==> src/rtl/patch_cfg_pkg.sv <==
// Shared register map, FSM encoding and descriptor layout for the patch
// config sequencer. patch_store and the host software headers use the
// same addresses.
package patch_cfg_pkg;

   localparam int DEF_ADDR_W  = 23;
   localparam int DEF_IDX_W   = 6;
   localparam int DEF_OFF_W   = 13;
   localparam int DEF_HOLDOFF = 16;
   localparam int HOLD_CNT_W  = 8;    // holds HOLDOFF up to 255

   localparam logic [15:0] CAM_ADDR_LO  = 16'h7000;
   localparam logic [15:0] CAM_ADDR_HI  = 16'h7001;
   localparam logic [15:0] CAM_MASK_LO  = 16'h7002;
   localparam logic [15:0] CAM_MASK_HI  = 16'h7003;
   localparam logic [15:0] CAM_INDEX    = 16'h7004;
   localparam logic [15:0] OFFSET_BASE  = 16'h7800;
   localparam logic [15:0] CONTENT_BASE = 16'h8000;

   typedef enum logic [2:0] {
      ST_IDLE, ST_A_LO, ST_A_HI, ST_M_LO, ST_M_HI, ST_OFS, ST_TRIG, ST_HOLD
   } seq_state_t;

   typedef struct packed {
      logic [DEF_ADDR_W-1:0] addr;
      logic [DEF_ADDR_W-1:0] mask;
      logic [DEF_IDX_W-1:0]  index;
      logic [DEF_OFF_W-1:0]  offset;
   } patch_desc_t;

   // CAM staging registers: a host write here mid-sequence may corrupt them
   function automatic logic is_cam_reg(input logic [15:0] a);
      return (a >= CAM_ADDR_LO) && (a <= CAM_INDEX);
   endfunction

endpackage

==> src/rtl/patch_cfg_sequencer_mux.sv <==
// cfg_bus_mux: registered two-input priority mux onto the config bus.
// Host always wins; the sequencer gets a same-cycle grant when the host
// is idle so its FSM can advance.
//  mclk, reset            clock, async active-high reset
//  i_host_strobe/addr/data host write (no backpressure)
//  i_seq_req/addr/data     pending sequencer write
//  o_seq_grant             sequencer write taken this cycle
//  o_cfg_strobe/addr/data  registered merged bus
module cfg_bus_mux (
   input  logic        mclk,
   input  logic        reset,
   input  logic        i_host_strobe,
   input  logic [15:0] i_host_addr,
   input  logic [15:0] i_host_data,
   input  logic        i_seq_req,
   input  logic [15:0] i_seq_addr,
   input  logic [15:0] i_seq_data,
   output logic        o_seq_grant,
   output logic        o_cfg_strobe,
   output logic [15:0] o_cfg_addr,
   output logic [15:0] o_cfg_data
);

   assign o_seq_grant = i_seq_req & ~i_host_strobe;

   always_ff @(posedge mclk or posedge reset) begin
      if (reset) begin
         o_cfg_strobe <= 1'b0;
         o_cfg_addr   <= '0;
         o_cfg_data   <= '0;
      end else if (i_host_strobe) begin
         o_cfg_strobe <= 1'b1;
         o_cfg_addr   <= i_host_addr;
         o_cfg_data   <= i_host_data;
      end else if (i_seq_req) begin
         o_cfg_strobe <= 1'b1;
         o_cfg_addr   <= i_seq_addr;
         o_cfg_data   <= i_seq_data;
      end else begin
         o_cfg_strobe <= 1'b0;
      end
   end

endmodule

==> src/rtl/patch_cfg_sequencer.sv <==
// patch_cfg_sequencer: expands one patch descriptor into the ordered CAM
// programming writes (addr lo/hi, mask lo/hi, slot offset, trigger), merges
// them behind host config writes, then waits out the CAM write holdoff.
//  mclk, reset                  clock, async active-high reset
//  i_host_addr/data/strobe      host config write
//  i_desc_valid, o_desc_ready   descriptor handshake
//  i_desc_addr/mask/index/offset descriptor fields (sampled on accept only)
//  o_cfg_addr/data/strobe       merged config bus
//  o_seq_busy                   sequence or holdoff in progress
//  o_conflict, i_conflict_clr   sticky host-hit-CAM-staging flag and clear
module patch_cfg_sequencer
   import patch_cfg_pkg::*;
#(
   parameter int ADDR_W  = DEF_ADDR_W,
   parameter int IDX_W   = DEF_IDX_W,
   parameter int OFF_W   = DEF_OFF_W,
   parameter int HOLDOFF = DEF_HOLDOFF
) (
   input  logic              mclk,
   input  logic              reset,
   input  logic [15:0]       i_host_addr,
   input  logic [15:0]       i_host_data,
   input  logic              i_host_strobe,
   input  logic              i_desc_valid,
   output logic              o_desc_ready,
   input  logic [ADDR_W-1:0] i_desc_addr,
   input  logic [ADDR_W-1:0] i_desc_mask,
   input  logic [IDX_W-1:0]  i_desc_index,
   input  logic [OFF_W-1:0]  i_desc_offset,
   output logic [15:0]       o_cfg_addr,
   output logic [15:0]       o_cfg_data,
   output logic              o_cfg_strobe,
   output logic              o_seq_busy,
   output logic              o_conflict,
   input  logic              i_conflict_clr
);

   seq_state_t            r_state;
   logic [ADDR_W-1:0]     r_addr;
   logic [ADDR_W-1:0]     r_mask;
   logic [IDX_W-1:0]      r_index;
   logic [OFF_W-1:0]      r_offset;
   logic [HOLD_CNT_W-1:0] r_hold_cnt;
   logic                  r_conflict;

   logic                  w_seq_req;
   logic [15:0]           w_seq_addr;
   logic [15:0]           w_seq_data;
   logic                  w_grant;
   logic                  w_conflict_set;

   assign o_seq_busy     = (r_state != ST_IDLE);
   assign o_desc_ready   = (r_state == ST_IDLE) && !reset;
   assign o_conflict     = r_conflict;
   assign w_conflict_set = i_host_strobe && is_cam_reg(i_host_addr) && o_seq_busy;

   // Write presented by the current state; upper halves zero-extended
   always_comb begin
      w_seq_req  = 1'b1;
      w_seq_addr = '0;
      w_seq_data = '0;
      case (r_state)
         ST_A_LO: begin w_seq_addr = CAM_ADDR_LO; w_seq_data = r_addr[15:0];      end
         ST_A_HI: begin w_seq_addr = CAM_ADDR_HI; w_seq_data = 16'(r_addr >> 16); end
         ST_M_LO: begin w_seq_addr = CAM_MASK_LO; w_seq_data = r_mask[15:0];      end
         ST_M_HI: begin w_seq_addr = CAM_MASK_HI; w_seq_data = 16'(r_mask >> 16); end
         ST_OFS:  begin w_seq_addr = OFFSET_BASE + 16'(r_index); w_seq_data = 16'(r_offset); end
         ST_TRIG: begin w_seq_addr = CAM_INDEX;   w_seq_data = 16'(r_index);      end
         default: w_seq_req = 1'b0;
      endcase
   end

   cfg_bus_mux u_mux (
      .mclk          (mclk),
      .reset         (reset),
      .i_host_strobe (i_host_strobe),
      .i_host_addr   (i_host_addr),
      .i_host_data   (i_host_data),
      .i_seq_req     (w_seq_req),
      .i_seq_addr    (w_seq_addr),
      .i_seq_data    (w_seq_data),
      .o_seq_grant   (w_grant),
      .o_cfg_strobe  (o_cfg_strobe),
      .o_cfg_addr    (o_cfg_addr),
      .o_cfg_data    (o_cfg_data)
   );

   always_ff @(posedge mclk or posedge reset) begin
      if (reset) begin
         r_state    <= ST_IDLE;
         r_addr     <= '0;
         r_mask     <= '0;
         r_index    <= '0;
         r_offset   <= '0;
         r_hold_cnt <= '0;
         r_conflict <= 1'b0;
      end else begin
         // set has priority over clear
         r_conflict <= w_conflict_set | (r_conflict & ~i_conflict_clr);
         case (r_state)
            ST_IDLE: if (i_desc_valid) begin
               r_addr   <= i_desc_addr;
               r_mask   <= i_desc_mask;
               r_index  <= i_desc_index;
               r_offset <= i_desc_offset;
               r_state  <= ST_A_LO;
            end
            ST_A_LO: if (w_grant) r_state <= ST_A_HI;
            ST_A_HI: if (w_grant) r_state <= ST_M_LO;
            ST_M_LO: if (w_grant) r_state <= ST_M_HI;
            ST_M_HI: if (w_grant) r_state <= ST_OFS;
            ST_OFS:  if (w_grant) r_state <= ST_TRIG;
            ST_TRIG: if (w_grant) begin
               r_state    <= ST_HOLD;
               r_hold_cnt <= HOLD_CNT_W'(HOLDOFF);
            end
            ST_HOLD: begin
               // HOLDOFF cycles in HOLD, so ready returns HOLDOFF cycles after the trigger strobe
               r_hold_cnt <= r_hold_cnt - 1'b1;
               if (r_hold_cnt == HOLD_CNT_W'(1)) r_state <= ST_IDLE;
            end
            default: r_state <= ST_IDLE;
         endcase
      end
   end

endmodule

==> config.mk <==
export PLATFORM = asap7
export DESIGN_NAME = patch_cfg_sequencer
export DESIGN_NICKNAME = d
export VERILOG_FILES = /design/src/rtl/patch_cfg_pkg.sv /design/src/rtl/patch_cfg_sequencer_mux.sv /design/src/rtl/patch_cfg_sequencer.sv
export SDC_FILE = /design/constraint.sdc
export NUM_CORES = 1
export LEC_CHECK = 0
export CAP_MARGIN = 0
export CORE_ASPECT_RATIO = 1.1
export CORE_MARGIN = 1.5
export CORE_UTILIZATION = 50
export CORNER = WC
export CTS_CLUSTER_SIZE = 10
export DETAILED_ROUTE_END_ITERATION = 8
export DONT_BUFFER_PORTS = 1
export PLACE_DENSITY = 0.66
export RECOVER_POWER = 25
export SLEW_MARGIN = 15
export SYNTH_ARGS = -nofsm -noshare
export SYNTH_HDL_FRONTEND = slang
export SYNTH_SLANG_ARGS = --single-unit
==> constraint.sdc <==
# times in ps, capacitances in fF
create_clock -name mclk -period 760 [get_ports mclk]
set_clock_uncertainty 20 [all_clocks]
set_input_delay 76 -clock mclk [delete_from_list [all_inputs] [get_ports mclk]]
set_output_delay 76 -clock mclk [all_outputs]
set_load 1 [all_outputs]
======== Word-level counts from Yosys, hierarchy flattened ========
Index checks and enable logic that the tools add are counted.
operators by class
  reduce and logical (&&, ||, !) cells .... 13
  bitwise operators ....................... 5
  $lt $le $gt $ge ......................... 2
  mux-type cells .......................... 20
  $add $sub $neg .......................... 2
  multiply operators ...................... 0
  divide/modulo/power cells ............... 0
  eq/ne operators ......................... 16
  shift operators ......................... 0
operators by type and width
  operator                                                                                number
  16-bit one-hot mux with 6 select lines                                                  2
  16-bit two-way mux                                                                      4
  3-bit two-way mux                                                                       8
  3-bit one-hot mux with 8 select lines                                                   1
  15-bit by 6-bit adder with 16-bit output (first input constant)                         1
  16-bit by 15-bit greater-or-equal comparator with 1-bit output (second input constant)  1
  16-bit by 15-bit <= comparator with 1-bit output (second input constant)                1
  8-bit one-hot mux with 2 select lines                                                   1
  3-bit equality test (second input constant)                                             4
  2-bit by 1-bit inequality test with 1-bit output (second input constant)                6
  8-bit by 1-bit equality test with 1-bit output (second input constant)                  1
  8-bit two-way mux                                                                       1
  8-bit AND reduction                                                                     1
  8-bit by 1-bit subtractor with 8-bit output (second input constant)                     1
  3-bit by 2-bit equality test with 1-bit output (second input constant)                  2
  6-bit OR reduction                                                                      1
  1-bit logical AND                                                                       4
  2-bit inequality test (second input constant)                                           2
  2-bit AND reduction                                                                     2
  2-bit nonzero test                                                                      2
  3-bit by 1-bit equality test with 1-bit output (second input constant)                  1
  3-bit logical NOT                                                                       1
  1-bit two-way mux                                                                       3
  3-bit nonzero test                                                                      1
  4 further kinds                                                                         6
storage, ports and cells
  latch bits .............................. 0
  input bits .............................. 102
  bits in registers ....................... 110
  memory bits (read-only) ................. 0
  memory bits (writable) .................. 0
  memories kept ........................... 0

======== Logic depth before layout (Yosys ltp) ========
Gate-level depths: netlist (run 1).
  word-level depth ........................ 6
  gate-level depth with buffers ........... 7
  mapped depth without buffers ............ 5

======== By module ========
Synthesis (run 1) repeated with hierarchy kept, for this count alone.
second synthesis, totals
  cells, all modules ...................... 618
  area total of the unflattened synthesis .. 88.778 µm²
modules (own cells, without submodules)
  module               instances  sequential area each (µm²)  cells an instance  area an instance (µm²)
  patch_cfg_sequencer  1          29.189                      405                61.163
  cfg_bus_mux          1          12.510                      213                27.615

======== Worst setup path after synthesis (run 1) ========
No wires, ideal clock.
  path type ............................... input -> output
  start ................................... input port reset
  end ..................................... output port o_desc_ready
  required time ........................... 664.0 ps
  setup slack ............................. -48.8 ps
  buffers on the path ..................... 0
  data arrival time ....................... 712.8 ps
  stages .................................. 2
  cells stage by stage .................... INVx1 > AND2x2
on the way
  longest elaborated chain between the ends .. 2
ends and longest elaborated chain
  element                             line                       text
  from (decl)                         patch_cfg_sequencer.sv:20  input logic reset,
  1-bit logical NOT (no source line)  --
  1-bit logical AND                   patch_cfg_sequencer.sv:53  assign o_desc_ready = (r_state == ST_IDLE) && !reset;
  to (decl)                           patch_cfg_sequencer.sv:25  output logic o_desc_ready,
No other way between the ends.

======== Final worst setup path (run 1) ========
  start ................................... register r_state[0]
  end ..................................... register u_mux.o_cfg_data[3]
on the way
  longest elaborated chain between the ends .. 4
  elaborated cells on any way between the ends .. 12
  classes of those cells .................. eq/ne (6); mux (4); reduce/logical (2)
ends and longest elaborated chain
  element                                                                       line                                                      text
  from (decl)                                                                   patch_cfg_sequencer.sv:38                                 seq_state_t r_state;
  from (signal assigned)                                                        patch_cfg_sequencer.sv:90                                 r_state <= ST_IDLE;
  from (signal assigned)                                                        patch_cfg_sequencer.sv:106                                r_state <= ST_A_LO;
  from (signal assigned)                                                        patch_cfg_sequencer.sv:108                                ST_A_LO: if (w_grant) r_state <= ST_A_HI;
  3-bit equality test (tied with other cells)                                   patch_cfg_sequencer.sv:62                                 case (r_state)
  16-bit one-hot mux with 6 select lines or 6-bit OR reduction (tied branches)  --
  16-bit two-way mux or 1-bit two-way mux (tied branches)                       patch_cfg_sequencer_mux.sv:35, patch_cfg_sequencer.sv:62
  16-bit two-way mux or 2-bit nonzero test (tied branches)                      --
  to (signal assigned)                                                          patch_cfg_sequencer_mux.sv:34                             o_cfg_data <= i_host_data;
  to (signal assigned)                                                          patch_cfg_sequencer_mux.sv:38                             o_cfg_data <= i_seq_data;
  to (decl)                                                                     patch_cfg_sequencer_mux.sv:21                             output logic [15:0] o_cfg_data
Several ways; a longest one is shown, not always the timed one. The select of a mux whose other input is x is not followed.
A chain may end at the register's enable or synchronous reset.

==> results of run 1 <==
flip-flops by register name (all words and copies together), names as in the netlist:
name	flops
r_hold_cnt	8
r_index	6
o_conflict	1
r_state	3
u_mux.o_cfg_data	16
r_addr	23
u_mux.o_cfg_addr	16
u_mux.o_cfg_strobe	1
r_offset	13
r_mask	23
placed cells by master (no fill, tap or decap), types with 3 or more instances in the layout:
cell type      n
BUFx4          9
AO22x2         7
OAI21x1       10
OAI22x1        6
AO222x2        9
OR4x1         18
AO221x1        5
OA211x2       12
AND3x1         9
NAND2x1       65
AO22x1         3
TIEHIx1      110
AOI22x1        5
OR3x1          7
OR2x2         10
BUFx2        200
NOR2x1        10
AND2x2        11
DFFASRHQNx1  110
AO21x1        40
AND4x1         4
INVx1         69
OA21x2        72
stage by stage:
| stage | hold slack (ps) | setup WS, ps | cell area, um2 | util | instances |
|---|---|---|---|---|---|
| detailed placement | 49.29 | 182.7 | 86.50 | 0.5381 | 715 |
| global placement | 49.11 | 192.0 | 86.50 | 0.5381 | 715 |
| CTS | -43.65 | 179.7 | 99.17 | 0.6170 | 879 |
| global route | -0.04889 | 155.6 | 102.3 | 0.6363 | 924 |
| finish | 3.421 | 172.5 | 102.3 | 0.6363 | 924 |
| floorplan | 48.08 | 247.9 | 86.27 | - | 646 |
per-layer routing:
| metal | vias up | track usage | share of wire |
|---|---|---|---|
| M1 | 2285 | - | - |
| M2 | 3346 | 0.2203 | 0.38 |
| M3 | 427 | 0.1667 | 0.45 |
| M4 | 83 | 0.02767 | 0.12 |
| M5 | 0 | 0.03832 | 0.049 |
| M6 | 0 | 0 | 0 |
| M7 | - | 0 | 0 |
worst paths after layout:
path	from	endpoint	slack, ps	cells after the start
min in group asynchronous	reset	u_mux.o_cfg_addr[8]	102	4
max in group asynchronous	reset	r_hold_cnt[7]	450	4
worst min register to register	u_mux.o_cfg_addr[14]	u_mux.o_cfg_addr[14]	68	1
worst max-delay path	r_state[0]	u_mux.o_cfg_data[3]	173	5
worst max register to register	r_state[0]	u_mux.o_cfg_data[3]	173	5
worst min-delay path	i_host_addr[14]	u_mux.o_cfg_addr[14]	3	4
power by group through the flow:
stage	combinational (mW)	sequential [mW]	clock, mW
after detailed placement	0.261	0.261	0
final	0.321	0.257	0.0740
after global placement	0.258	0.260	0
after CTS	0.309	0.257	0.0744
after floorplan	0.251	0.252	0
after global routing	0.338	0.260	0.0780
area by class of cell:
| type | count | area (um2) |
|---|---|---|
| fill | 865 | 58.47 |
| tie | 110 | 4.811 |
| multi-input combinational | 318 | 33.21 |
| timing repair buffer | 201 | 14.70 |
| inverter | 71 | 3.193 |
| sequential | 110 | 41.70 |
| clock buffer | 12 | 1.473 |
| tap | 98 | 2.858 |
| clock inverter | 4 | 0.3353 |
cell families after synthesis:
family	synth area share
compound gates	0.2389
xor+xnor	0.003936
buf+inv	0.08016
flops	0.5117
other cells	0.0005368
simple gates	0.1648
tightest hold or removal path, stage by stage:
cell	delay, ps
BUFx2	23
INVx1	13
BUFx2	27
AOI22x1	12
==> run metrics, run 1 <==
pin count of the biggest net entering global routing 74; Post-synth ARST share 1.000; share of power burned in combinational logic 0.492; Primary FF master, synth DFFASRHQNx1; CP Max Fanout 32; Synth warnings 1; min-delay worst type in2reg; CORE AREA 160.7 um2; CTS Buf Count 9; chip height 16.39 um; IO Port Bufs 0; post-synthesis cell type count 40; Least-Margin Pin Slew 481.6 ps; I/O pins 138; Post-CTS Setup Inserts 0; Hold Vio Cnt, Final 0; Worst EP arrival 639 ps; M4 Wirelength 233 um; cell internal pwr 0.4254 mW; unrepaired setup endpoints after global routing false; fmax 1.702 GHz; layout cell share with drive strength beyond 1 0.4225; Tot Pwr 0.6517 mW; die area 248.7 um2; vias 6,141; Synth area leaders DFFASRHQNx1 (51%), OA21x2 (9.0%), NAND2x1 (7.0%), AO21x1 (4.3%), INVx1 (3.7%); routed wl M3 876 um; CP Capture Type flop; Detailed Place HPWL 1331 um; First-pass DRT Iterations 4; drc violations 0; Worst-path clk slew 46 ps; Rel. slew slack -0.5051; most common cell in the netlist DFFASRHQNx1; area share of the largest cell type after synthesis 0.5117; first-pass GRT wire length 2882 um; CTS Root Cell BUFx4; Die Wd 15.17 um; failing checks slew limit; fin nets 923; final setup vio count 0; mapped cell area 81.49 um2; area grow syn2layout 25.51%; cell taking the most area after synthesis DFFASRHQNx1; gpl congestion 0.5786; critical path type reg2reg; worst skew pair latency 99 ps; clk sinks 110; Clk pwr share 0.114; Slowest Stage Delay on Critical Path 160 ps; leak pwr 900.4 nW; vias in the first global route 5,501; CP Cell Sequence AND3x4, OA21x2, INVx2, OA211x2, AOI21x1; WL final 1936 um; average wire per standard cell 2.095 um; Critical Path Start Type flop; VDD IR-drop max 1742 uV; GRT Util Overall 0.09159; Bufs on Longest Clock Path 2; CTS tree built; Avg Cell Area, Syn 0.1517 um2; Critical Path RT 812 ps; Yosys reg bits 110; initial core utilization 0.5069; Slew Limit Fails 70; Sw Share 0.3459; cell at the slowest stage of the critical path DFFASRHQNx1; worst path bufs/invs 1; Post-Synthesis Cells 537; antenna cells 0; setup TNS 0 ps; gr ovfl total 0; routed length on M2 730 um; Final period util 0.7730; Tmin final 587.5 ps; Synth top cells by count DFFASRHQNx1 (110), OA21x2 (72), INVx1 (69), NAND2x1 (65), AO21x1 (40); status finished with violations; ANT nets after route 0; DRT iter0 DRCs 200; FP Rows 49; register area share after synthesis 0.5117; H-tree Lvls 3; NetSw 0.2254 mW; Top delay family on crit path compound AO/OA/AOI/OAI gates; pwr dens 6372 nW/um2; Max Cap Viol 0; # hold bufs at CTS 148; DR vias/cell 6.646; Seq pwr share 0.394
(Power assumes the default switching activity.)
==> run 2, diff against run 1 <==
--- a/config.mk
+++ b/config.mk
@@ -13,7 +13,7 @@
 export CTS_CLUSTER_SIZE = 10
 export DETAILED_ROUTE_END_ITERATION = 8
 export DONT_BUFFER_PORTS = 1
-export PLACE_DENSITY = 0.66
+export PLACE_DENSITY = 0.64
 export RECOVER_POWER = 25
 export SLEW_MARGIN = 15
 export SYNTH_ARGS = -nofsm -noshare
==> constraint.sdc (replaced) <==
# times in ps, capacitances in fF
create_clock -name mclk -period 555 [get_ports mclk]
set_clock_uncertainty 20 [all_clocks]
set_input_delay 55.5 -clock mclk [delete_from_list [all_inputs] [get_ports mclk]]
set_output_delay 55.5 -clock mclk [all_outputs]
set_load 1 [all_outputs]
==> run metrics, run 2 (synthesis results as in run 1) <==
status finished with violations; failing checks slew limit; Tot Pwr 0.9116 mW; WL final 2052 um; H-tree Lvls 3; area grow syn2layout 34.42%; pwr dens 8322 nW/um2; commonest non-fill, non-tap cell in the layout BUFx2; fmax 1.851 GHz; fin nets 1,021; worst skew pair latency 99 ps; final setup vio count 0; Slew Limit Fails 67; Detailed Place HPWL 1344 um; initial core utilization 0.5069; First-pass DRT Iterations 4; Rel. slew slack -0.4108; critical path type reg2reg; Tmin final 540.3 ps; setup TNS 0 ps; Die Wd 15.17 um; vias in the first global route 5,536; die area 248.7 um2; GRT Util Overall 0.09212; FF-to-FF path depth 6; leak pwr 1004 nW; pin count of the biggest net entering global routing 67; reg2reg setup slack 15 ps; gr ovfl total 0; DR vias/cell 6.536; Largest regs r_addr x23, r_mask x23; CP Capture Type flop; post-layout util 0.6815; vias 6,680; I/O pins 138; Critical Path RT 607 ps; FP Rows 49; hold wc startpoint i_host_data[9]; CORE AREA 160.7 um2; IO Port Bufs 0; first-pass GRT wire length 2893 um; Worst-path clk slew 48 ps; post-route cell area 109.5 um2; CTS Buf Count 9; antenna cells 0; Post-CTS Setup Inserts 0; clk sinks 110; CTS Root Cell BUFx4; Bufs on Longest Clock Path 2; unrepaired setup endpoints after global routing false; Critical Path Start Type flop; commonest cells after routing, fill and taps aside BUFx2 (295), DFFASRHQNx1 (110), TIEHIx1 (110), OA21x2 (72), INVx1 (69); placed cell area 86.90 um2; WHS Path Cells 3; layout cell share with drive strength beyond 1 0.4838; CTS tree built; chip height 16.39 um; Max Cap Viol 0; VDD IR-drop max 2423 uV; DRT iter0 DRCs 218; CP Max Fanout 21; Hold EP u_mux.o_cfg_data[9]; FF-to-FF End u_mux.o_cfg_data[2]; gpl congestion 0.6035; Least-Margin Pin Slew 451.5 ps; ANT nets after route 0; Final period util 0.9735; Hold Vio Cnt, Final 0; min-delay worst type in2reg; Worst EP arrival 593 ps; drc violations 0; worst r2r src r_state[2]; average wire per standard cell 2.008 um
## run 2: cell types whose count changed in the layout (fill, tap and decap cells not counted), sizes merged
cell,delta
BUF,+98
## run 2: area by class of cell
cell class,instances,area (um2)
Clock buffer,12,1.502
Inverter,71,3.193
Tie cell,110,4.811
Timing Repair Buffer,299,21.94
Sequential cell,110,41.70
Tap cell,98,2.858
Clock inverter,4,0.3208
Fill cell,815,51.21
Multi-Input combinational cell,318,33.21
## run 2: worst max-delay path by stage
stage                     slack, ps  startpoint             endpoint  cells past startpoint
final                            15  r_state[2]  u_mux.o_cfg_data[2]                      6
after global routing              6  r_state[2]  u_mux.o_cfg_data[2]                      6
after CTS                        21  r_state[2]  u_mux.o_cfg_data[2]                      6
after detailed placement         36  r_state[2]  u_mux.o_cfg_data[2]                      6
after global placement           49  r_state[2]  u_mux.o_cfg_data[4]                      6
after floorplan                  84       reset         o_desc_ready                      2
## run 2: timing repair
item | 4_1_cts | 5_1_grt
setup endpoints to repair | 0 | 0
hold endpoints to repair | 147 | 94
hold buffers | 149 | 138
## run 2: power breakdown
group | internal (mW) | total [mW] | switching, mW
Combinational | 0.256 | 0.457 | 0.200
Sequential | 0.296 | 0.353 | 0.0565
Clock | 0.0423 | 0.102 | 0.0596
## run 2: worst max-delay path, cell delays in order, from the launching register on
cell and delay [ps]:
DFFASRHQNx1 128, BUFx2 93, INVx1 86, OR4x1 69, OA211x2 57, AOI22x1 23, AO21x2 36
## run 2: metrics by stage
step | hold WS, ps | setup WS (ps) | cells
after floorplan | 27.58 | 83.94 | 646
after global placement | 28.23 | 48.97 | 719
after detailed placement | 29.02 | 36.34 | 719
after CTS | -64.32 | 20.79 | 884
after global routing | 2.270 | 5.933 | 1022
final | 4.316 | 14.72 | 1022
## run 2: routing by layer
layer	global-route usage	vias to the layer above	routed length (um)	part of all wire
M1	-	2481	-	-
M2	0.2142	3590	706	0.34
M3	0.1721	521	988	0.48
M4	0.03212	88	249	0.12
M5	0.03650	0	107	0.052
M6	0	0	0	0
M7	0	-	0	0
==> run 3, diff against run 2 <==
==> constraint.sdc (replaced) <==
# times in ps, capacitances in fF
create_clock -name mclk -period 555 [get_ports mclk]
set_clock_uncertainty 20 [all_clocks]
set_input_delay 27.75 -clock mclk [delete_from_list [all_inputs] [get_ports mclk]]
set_output_delay 27.75 -clock mclk [all_outputs]
set_load 1 [all_outputs]
==> run metrics, run 3 (synthesis results as in run 1) <==
min-delay worst type in2reg; antenna cells 0; WL final 2132 um; First-pass DRT Iterations 4; Critical Path Start Type flop; routed wl M3 1032 um; Worst EP arrival 592 ps; pwr dens 8202 nW/um2; area grow syn2layout 37.70%; vias 6,938; chip height 16.39 um; Tot Pwr 0.9203 mW; Least-Margin Pin Slew 471.5 ps; routed length on M2 736 um; FP Rows 49; Final period util 0.9765; setup TNS 0 ps; Die Wd 15.17 um; fin nets 1,060; die area 248.7 um2; post-route cell area 112.2 um2; M4 Wirelength 271 um; # hold bufs at CTS 148; gpl congestion 0.6018; Detailed Place HPWL 1361 um; CP Capture Type flop; fmax 1.845 GHz; Largest regs r_addr x23, r_mask x23; DRT iter0 DRCs 230; unrepaired setup endpoints after global routing false; Max Cap Viol 0; status finished with violations; CORE AREA 160.7 um2; CTS Buf Count 9; commonest cells after routing, fill and taps aside BUFx2 (334), DFFASRHQNx1 (110), TIEHIx1 (110), OA21x2 (72), INVx1 (69); CTS Root Cell BUFx4; Slew Limit Fails 71; CTS tree built; Rel. slew slack -0.4734; Tmin final 541.9 ps; first-pass GRT wire length 2899 um; VDD IR-drop max 2107 uV; leak pwr 1039 nW; top sig layer M5; pin count of the biggest net entering global routing 73; CTS resizes 0; Hold Vio Cnt, Final 32; layout cell share with drive strength beyond 1 0.5036; clk sinks 110; drc violations 0; initial core utilization 0.5069; gr ovfl total 0; DR vias/cell 6.551; worst skew pair latency 100 ps; hold slack -44.55 ps; Bufs on Longest Clock Path 2; vias in the first global route 5,569; average wire per standard cell 2.013 um; GRT Util Overall 0.09191; I/O pins 138; Critical Path RT 605 ps; IO Port Bufs 0; H-tree Lvls 3; failing checks hold timing, slew limit; CP Max Fanout 21; ANT nets after route 0; commonest non-fill, non-tap cell in the layout BUFx2; critical path type reg2reg; placed cell area 86.93 um2; Worst-path clk slew 42 ps; final setup vio count 0; Post-CTS Setup Inserts 0
-- run 3: cell types whose count changed in the layout (fill, tap and decap cells not counted), sizes merged --
cell	delta
BUF	+41
INV	-4
-- run 3: through the flow --
| step | std cells | hold slack (ps) | setup slack (ps) | utilization |
|---|---|---|---|---|
| after global routing | 1059 | -50.49 | 2.232 | 0.6981 |
| after detailed placement | 720 | 0.6511 | 38.18 | 0.5408 |
| after global placement | 720 | 0.4586 | 48.27 | 0.5408 |
| after floorplan | 646 | -0.1655 | 127.6 | - |
| after CTS | 882 | -89.12 | 21.74 | 0.6181 |
| final | 1059 | -44.55 | 13.05 | 0.6981 |
-- run 3: layout make-up --
cell class / count / area (um2)
Clock buffer: 14 / 1.648
Fill cell: 772 / 48.54
Inverter: 71 / 3.193
Multi-Input combinational cell: 318 / 33.21
Sequential cell: 110 / 41.70
Tap cell: 98 / 2.858
Tie cell: 110 / 4.811
Timing Repair Buffer: 338 / 24.79
-- run 3: metal layers --
metal  global-route usage  vias to the layer above
M5                0.03105                        0
M7                      0                        -
M4                0.03419                       87
M3                 0.1731                      545
M2                 0.2150                     3749
M6                      0                        0
M1                      -                     2557
-- run 3: final timing paths --
path	slack, ps	to	startpoint	cells after the start
worst max-delay path	13	u_mux.o_cfg_data[2]	r_state[2]	6
worst max register to register	13	u_mux.o_cfg_data[2]	r_state[2]	6
worst min-delay path	-45	u_mux.o_cfg_data[1]	i_host_data[1]	2
worst min register to register	87	u_mux.o_cfg_data[9]	u_mux.o_cfg_data[9]	2
min in group asynchronous	55	r_addr[16]	reset	5
max in group asynchronous	277	r_mask[13]	reset	5
-- run 3: worst max-delay path, stage by stage (launching register included) --
cell and delay (ps):
DFFASRHQNx1 128, BUFx2 93, INVx1 84, OR4x1 70, OA211x2 58, AOI22x1 23, AO21x2 36
-- run 3: power breakdown --
group / internal [mW] / switching, mW
combinational: 0.264 / 0.204
clock: 0.0422 / 0.0560
sequential: 0.296 / 0.0572
